[src/rtl/adder_pipe_nbit_if.sv]
// Valid/ready operand and result bus of the chunked pipelined adder.
interface adder_pipe_nbit_if #(
  parameter int unsigned WIDTH = 16
);
  logic             in_valid;
  logic             in_ready;
  logic [WIDTH-1:0] a;
  logic [WIDTH-1:0] b;
  logic             carry_in;
  logic             out_valid;
  logic             out_ready;
  logic [WIDTH-1:0] sum;
  logic             overflow;

  modport master (
    output in_valid, a, b, carry_in, out_ready,
    input  in_ready, out_valid, sum, overflow
  );

  modport slave (
    input  in_valid, a, b, carry_in, out_ready,
    output in_ready, out_valid, sum, overflow
  );
endinterface

[src/rtl/adder_pipe_nbit.sv]
// Pipelined adder: each stage adds one CHUNK-bit slice and passes the carry on.
// Optional feature macro: ADDER_OVF_COUNT_EN adds a saturating overflow_count output.
module adder_pipe_nbit #(
  parameter int unsigned WIDTH = 16,
  parameter int unsigned CHUNK = 4
) (
  input  logic              clk,
  input  logic              n_rst,
  adder_pipe_nbit_if.slave  bus
`ifdef ADDER_OVF_COUNT_EN
  ,
  output logic [15:0]       overflow_count
`endif
);

  localparam int unsigned STAGES = (CHUNK == 0) ? 1 : WIDTH / CHUNK;
  localparam int unsigned CW     = CHUNK + 1;

  if (CHUNK == 0 || (WIDTH % CHUNK) != 0) begin : g_bad_cfg
    $error("adder_pipe_nbit: WIDTH must be a non-zero multiple of CHUNK");
  end

  logic [STAGES-1:0] vld_q, vld_d;
  logic [STAGES-1:0] cy_q,  cy_d;
  logic [WIDTH-1:0]  sum_q   [STAGES];
  logic [WIDTH-1:0]  sum_d   [STAGES];
  logic [WIDTH-1:0]  rem_a_q [STAGES];
  logic [WIDTH-1:0]  rem_a_d [STAGES];
  logic [WIDTH-1:0]  rem_b_q [STAGES];
  logic [WIDTH-1:0]  rem_b_d [STAGES];
  logic [CW-1:0]     part;
  logic              stall_c;

  // A stall freezes the whole pipe, bubbles included, so nothing is lost or duplicated.
  assign stall_c      = vld_q[STAGES-1] && !bus.out_ready;
  assign bus.in_ready = !stall_c;

  // Stage k sums slice k; unprocessed operand bits are kept right-aligned for the next stage.
  always_comb begin
    part = {1'b0, bus.a[CHUNK-1:0]} + {1'b0, bus.b[CHUNK-1:0]} + CW'(bus.carry_in);
    vld_d[0]   = bus.in_valid;
    cy_d[0]    = part[CHUNK];
    sum_d[0]   = WIDTH'(part[CHUNK-1:0]);
    rem_a_d[0] = bus.a >> CHUNK;
    rem_b_d[0] = bus.b >> CHUNK;
    for (int unsigned k = 1; k < STAGES; k++) begin
      part = {1'b0, rem_a_q[k-1][CHUNK-1:0]} + {1'b0, rem_b_q[k-1][CHUNK-1:0]}
           + CW'(cy_q[k-1]);
      vld_d[k]   = vld_q[k-1];
      cy_d[k]    = part[CHUNK];
      sum_d[k]   = sum_q[k-1] | (WIDTH'(part[CHUNK-1:0]) << (k * CHUNK));
      rem_a_d[k] = rem_a_q[k-1] >> CHUNK;
      rem_b_d[k] = rem_b_q[k-1] >> CHUNK;
    end
  end

  always_ff @(posedge clk or negedge n_rst) begin
    if (!n_rst) begin
      vld_q <= '0;
      cy_q  <= '0;
      for (int unsigned k = 0; k < STAGES; k++) begin
        sum_q[k]   <= '0;
        rem_a_q[k] <= '0;
        rem_b_q[k] <= '0;
      end
    end else if (!stall_c) begin
      vld_q <= vld_d;
      cy_q  <= cy_d;
      for (int unsigned k = 0; k < STAGES; k++) begin
        sum_q[k]   <= sum_d[k];
        rem_a_q[k] <= rem_a_d[k];
        rem_b_q[k] <= rem_b_d[k];
      end
    end
  end

  assign bus.out_valid = vld_q[STAGES-1];
  assign bus.sum       = sum_q[STAGES-1];
  assign bus.overflow  = cy_q[STAGES-1];

`ifdef ADDER_OVF_COUNT_EN
  // Counts delivered results that overflowed; sticks at all-ones.
  always_ff @(posedge clk or negedge n_rst) begin
    if (!n_rst) begin
      overflow_count <= '0;
    end else if (bus.out_valid && bus.out_ready && bus.overflow
                 && overflow_count != 16'hFFFF) begin
      overflow_count <= overflow_count + 16'd1;
    end
  end
`endif

endmodule

[src/flat_wrapper.sv]
// flat-port wrapper written by rule: the top's interface ports become plain ports
module adder_pipe_nbit_flat 
#(
  parameter int unsigned WIDTH = 16,
  parameter int unsigned CHUNK = 4
)
  (clk, n_rst, bus_in_valid, bus_a, bus_b, bus_carry_in, bus_out_ready, bus_in_ready, bus_out_valid, bus_sum, bus_overflow);
  adder_pipe_nbit_if #(.WIDTH(WIDTH)) bus_i ();
  input  logic clk;
  input  logic n_rst;
  input wire logic [$bits(bus_i.in_valid)-1:0] bus_in_valid;
  input wire logic [$bits(bus_i.a)-1:0] bus_a;
  input wire logic [$bits(bus_i.b)-1:0] bus_b;
  input wire logic [$bits(bus_i.carry_in)-1:0] bus_carry_in;
  input wire logic [$bits(bus_i.out_ready)-1:0] bus_out_ready;
  output wire logic [$bits(bus_i.in_ready)-1:0] bus_in_ready;
  output wire logic [$bits(bus_i.out_valid)-1:0] bus_out_valid;
  output wire logic [$bits(bus_i.sum)-1:0] bus_sum;
  output wire logic [$bits(bus_i.overflow)-1:0] bus_overflow;
  assign bus_i.in_valid = bus_in_valid;
  assign bus_i.a = bus_a;
  assign bus_i.b = bus_b;
  assign bus_i.carry_in = bus_carry_in;
  assign bus_i.out_ready = bus_out_ready;
  assign bus_in_ready = bus_i.in_ready;
  assign bus_out_valid = bus_i.out_valid;
  assign bus_sum = bus_i.sum;
  assign bus_overflow = bus_i.overflow;
  adder_pipe_nbit #(.WIDTH(WIDTH), .CHUNK(CHUNK)) u_core (.clk(clk), .n_rst(n_rst), .bus(bus_i));
endmodule
[config.mk]
export PLATFORM = asap7
export DESIGN_NAME = adder_pipe_nbit_flat
export DESIGN_NICKNAME = d
export VERILOG_FILES = /design/src/rtl/adder_pipe_nbit_if.sv /design/src/rtl/adder_pipe_nbit.sv /design/src/flat_wrapper.sv
export SDC_FILE = /design/constraint.sdc
export NUM_CORES = 1
export LEC_CHECK = 0
export ABC_AREA = 1
export BUFFER_PORTS_ARGS = -buffer_cell BUFx2_ASAP7_75t_R
export CAP_MARGIN = 15
export CORE_UTILIZATION = 30
export CORNER = TC
export CTS_BUF_LIST = BUFx2_ASAP7_75t_R
export DETAILED_ROUTE_END_ITERATION = 8
export SYNTH_ARGS = -nofsm -noshare
export SYNTH_HDL_FRONTEND = slang
export SYNTH_SLANG_ARGS = --single-unit
[constraint.sdc]
# times in ps, capacitances in fF
create_clock -name clk -period 330 [get_ports clk]
set_clock_uncertainty 10 [all_clocks]
set_input_delay 33 -clock clk [delete_from_list [all_inputs] [get_ports clk]]
set_output_delay 33 -clock clk [all_outputs]
set_load 5 [all_outputs]
==> Word level (Yosys, flattened, before mapping) <==
Cells that the tools add are included.
{ "totals": {"regBits": 108, "input_bits": 37, "out_inout_bits": 19, "wordCells": 26} }
{ "op_classes": {"n_addsub": 8, "n_reduce_logical": 3, "bitwise_logic": 3} }
{ "ops": {"columns": ["operator", "count"], "rows": [
  ["adder 4 x 4 -> 5 bit", 4],
  ["adder 5 x 1 -> 5 bit", 4],
  ["OR 16 x 12 -> 16 bit", 1],
  ["OR 16 bit", 1],
  ["OR 4 x 8 -> 8 bit", 1],
  ["zero test 1 bit", 2],
  ["logical AND 1 bit", 1]
]} }

==> Depth between registers and ports, before layout <==
{ "logic_depth": {"word_depth": 3, "mapped_depth": 7, "depth_no_buf": 7} }

==> Worst setup path after synthesis <==
OpenSTA, ideal clock, no wires.
{ "synth_timing": {"path_type": "reg2reg", "startpoint": "register u_core.rem_a_q[48] (netlist name)", "endpoint": "register u_core.sum_q[38] (netlist name)", "t_arrival_ps": 209.4, "t_required_ps": 291.5, "path_slack_ps": 82.1, "path_stages_with_launch": 8, "synth_period_minus_slack_ps": 247.9, "setup_time_ps": 28.5, "path_buffers": 0, "cell_sequence": "DFFASRHQNx1 -> INVx1 -> FAx1 -> INVx1 -> FAx1 -> INVx1 -> AO21x1 -> OAI22x1"} }
{ "synth_between": {"elab_chain_cells": 3} }
{ "synth_lines": {"columns": ["item", "line", "text"], "rows": [
  ["from (decl)", "adder_pipe_nbit.sv:27", "logic [WIDTH-1:0] rem_a_q [STAGES];"],
  ["from (signal, indexed assignment)", "adder_pipe_nbit.sv:71", "rem_a_q[k] <= rem_a_d[k];"],
  ["adder 4 x 4 -> 5 bit", "adder_pipe_nbit.sv:47", "part = {1'b0, rem_a_q[k-1][CHUNK-1:0]} + {1'b0, rem_b_q[k-1][CHUNK-1:0]}"],
  ["adder 5 x 1 -> 5 bit", "adder_pipe_nbit.sv:48", "+ CW'(cy_q[k-1]);"],
  ["OR 4 x 8 -> 8 bit", "adder_pipe_nbit.sv:51", "sum_d[k] = sum_q[k-1] | (WIDTH'(part[CHUNK-1:0]) << (k * CHUNK));"],
  ["to (signal, indexed assignment)", "adder_pipe_nbit.sv:70", "sum_q[k] <= sum_d[k];"],
  ["to (decl)", "adder_pipe_nbit.sv:25", "logic [WIDTH-1:0] sum_q [STAGES];"]
]} }
No other way between the ends.
A chain may end at the register's enable or synchronous reset.

==> Worst setup path after layout <==
{ "layout_timing": {"startpoint": "register u_core.vld_q[3]", "endpoint": "output port bus_out_valid"} }
{ "layout_lines": {"columns": ["item", "line", "text"], "rows": [
  ["from (decl)", "adder_pipe_nbit.sv:23", "logic [STAGES-1:0] vld_q, vld_d;"],
  ["from (signal assigned)", "adder_pipe_nbit.sv:67", "vld_q <= vld_d;"],
  ["to (decl)", "flat_wrapper.sv:17", "output wire logic [$bits(bus_i.out_valid)-1:0] bus_out_valid;"]
]} }
No word-level cell between the ends.

==> results.toml <==
[status]
status = "completed"

[pwr]
p_leak_nw = 48.4
finalPower_mw = 1.54
peakVddDrop_v = 0.00447
power_density_mw_per_mm2 = 18300

[clock_tree]
clockBufferDepth = 2
clk_pin_slew_ps = 44
numCtsBuffers = 9
cts_tree = "built"
clock_sinks = 96
clock_latency_ps = 71
htreeDepth = 3
cts-root-buf = "BUFx2"

[placed_design]
place_congestion = 0.524
dpl.hpwl_um = 794
place_area_um2 = 76.3
place_inst = 665
place_ws_ps = 68.1
port_buffers = 55

[final_layout]
nNetsFinal = 704
n_antenna_cell = 0
num-fill-cells = 1104
design_area_um2 = 84.0
syn2layout_area_growth_pct = 27.0
final_cells = 771
layout-drive-gt1-share_pct = 29.4
utilization_pct = 38.9

[critical_path]
timing.rr.start = "u_core.vld_q[3]"
timing.rr.end = "u_core.rem_b_q[51]"
r2r_slack_ps = 53
cp.arrival_ps = 273
path_class = "flop to output port"
cp-end-kind = "output port"
crit_required_ps = 287
cp_max_fo = 14
startpoint_type = "flop"
crit_end = "bus_out_valid"
critPathLaunch = "u_core.vld_q[3]"
r2r_cells = 5

[detailed_routing]
num_vias = 4328
ant_nets = 0
routed_wl_um = 1130
drt_iter0_drc = 102
post-route-drc-count = 0
first_pass_iters = 4
via_per_inst = 5.61
routedWlPerCell_um = 1.46

[timing]
tns_ps = 0
slew_viol_final = 0
clock.fmax_mhz = 3170
worstMarginPinSlew_ps = 189
finalSetupViolCount = 0
period_share_pct = 95.7
worst_slack_ps = 14.1
rsz0062_at_grt = "no"
slew_headroom_pct = 40.9
finalHoldViolCount = 0
holdWs_ps = 6.71
min_period_ps = 316

[die]
die_y_um = 16.9
pin_count = 56
die_x_um = 16.9
die_area_um2 = 284
core_area_um2 = 216
initial_core_util_pct = 30.7
rows = 54

[logic_synthesis]
async_flop_share_pct = 100
syn_area_per_cell_um2 = 0.157
synthDistinctLibCells = 26
yosysWarningCount = 1
ys_seq_area_share_pct = 55.0
syn_inst = 422
synth_area_um2 = 66.2
synth_flop_cell = "DFFASRHQNx1"
synth_seq_cells = 96

[global_route]
grt_max_degree = 78
grtUsageTotal_pct = 5.20
overflow = 0
grt_pass1_wl_um = 1960
grt_pass1_vias = 4437

[worst_hold_path]
worstHoldPathType = "primary input to flop"

[job]
cap_violations = 0
## sequential cells by signal, indices dropped and copies added (netlist names)
signal	count
u_core.sum_q	24
u_core.rem_a_q	12
u_core.rem_b_d	12
u_core.bus.sum	16
u_core.vld_q	4
u_core.cy_q	4
u_core.rem_b_q	12
u_core.rem_a_d	12
## power by group
group / internal, mW / switching [mW] / total (mW)
logic: 0.340 / 0.406 / 0.746
registers: 0.542 / 0.105 / 0.647
clock network: 0.0347 / 0.113 / 0.148
## per-layer routing
layer  part of all wire, %  up-vias  routed length [um]  global-route usage, %
M1                       -     1708                   -                      -
M2                      41     2449                 464                   11.5
M3                      51      125                 571                   10.8
M4                     4.7       46                  53                   1.25
M5                     3.5        0                  39                   1.88
M6                       0        0                   0                      0
M7                       0        -                   0                      0
## kinds of logic (layout without fill, tap and decap cells)
| kind of cell | Yosys count | in the layout | share of synthesized area, % |
|---|---|---|---|
| buffers and inverters | 76 | 222 | 6.90 |
| AND/OR/NAND/NOR | 89 | 89 | 11.9 |
| XOR/XNOR | 9 | 9 | 2.18 |
| AO/OA/AOI/OAI | 143 | 143 | 21.5 |
| adder cells (fa/ha/maj) | 8 | 8 | 2.47 |
| other | 1 | 96 | 0.0661 |
| flip-flops | 96 | 96 | 55.0 |
## worst min-delay path by stage
stage	from	to	slack, ps	depth (start not counted)
2_1_floorplan	n_rst	u_core.bus.sum[0]	2	0
3_3_place_gp	u_core.sum_q[32]	u_core.sum_q[32]	46	1
3_5_place_dp	u_core.sum_q[48]	u_core.sum_q[48]	47	1
4_1_cts	bus_a[3]	u_core.sum_q[51]	0.6	4
5_1_grt	bus_carry_in	u_core.sum_q[48]	0.6	5
6_report	bus_carry_in	u_core.sum_q[48]	7	5
## cell usage in the layout (no fill, tap or decap)
cell           n
INVx1         52
INVx4          1
BUFx2        153
BUFx6f         5
DFFASRHQNx1   96
AND2x2        12
XNOR2x2        4
NOR2x2         1
AO22x1         1
TIEHIx1       96
BUFx3          4
OR2x2          1
FAx1           8
XOR2x2         5
AOI21x1        7
OAI22x1        4
INVx2          4
AOI221x1       2
NAND2x1        9
INVx3          1
OA21x2         1
OAI21x1       34
AO21x1        93
OR3x1          1
NOR2x1        65
INVx5          2
OA211x2        1
## synth_stat cells, types with 2 or more instances
cell type,count,area share [%]
XNOR2x2,4,0.97
BUFx3,7,0.93
FAx1,8,2.5
INVx1,52,3.4
NAND2x1,9,1.2
XOR2x2,5,1.2
NOR2x1,65,8.6
OAI22x1,4,0.88
BUFx4f,2,0.35
BUFx6f,5,1.1
BUFx2,8,0.88
AO21x1,93,12
AOI221x1,2,0.62
OAI21x1,34,6.0
AND2x2,12,1.6
AOI21x1,7,1.2
DFFASRHQNx1,96,55
## worst max-delay path: stages (launching register included)
cell,delay (ps)
DFFASRHQNx1,79
BUFx3,28
INVx1,48
BUFx2,46
## area by class of cell
type | count | area [um^2] | area share [%]
flip-flops and latches | 96 | 36.4 | 43.3
multi-input cells | 249 | 25.2 | 30.0
repair buffers | 153 | 11.6 | 13.8
tie cells | 96 | 4.20 | 5.00
well taps | 108 | 3.15 | 3.75
inverters | 54 | 2.43 | 2.90
clock buffers | 9 | 0.656 | 0.781
clock inverters | 6 | 0.437 | 0.521
## what timing repair did
action / in CTS / in global routing
hold endpoints to repair: 73 / 3
hold buffers: 87 / 3
setup endpoints to repair: 1 / 1
setup buffers: 1 / 0
gates resized for setup: 0 / 2
(Power assumes the default switching activity.)
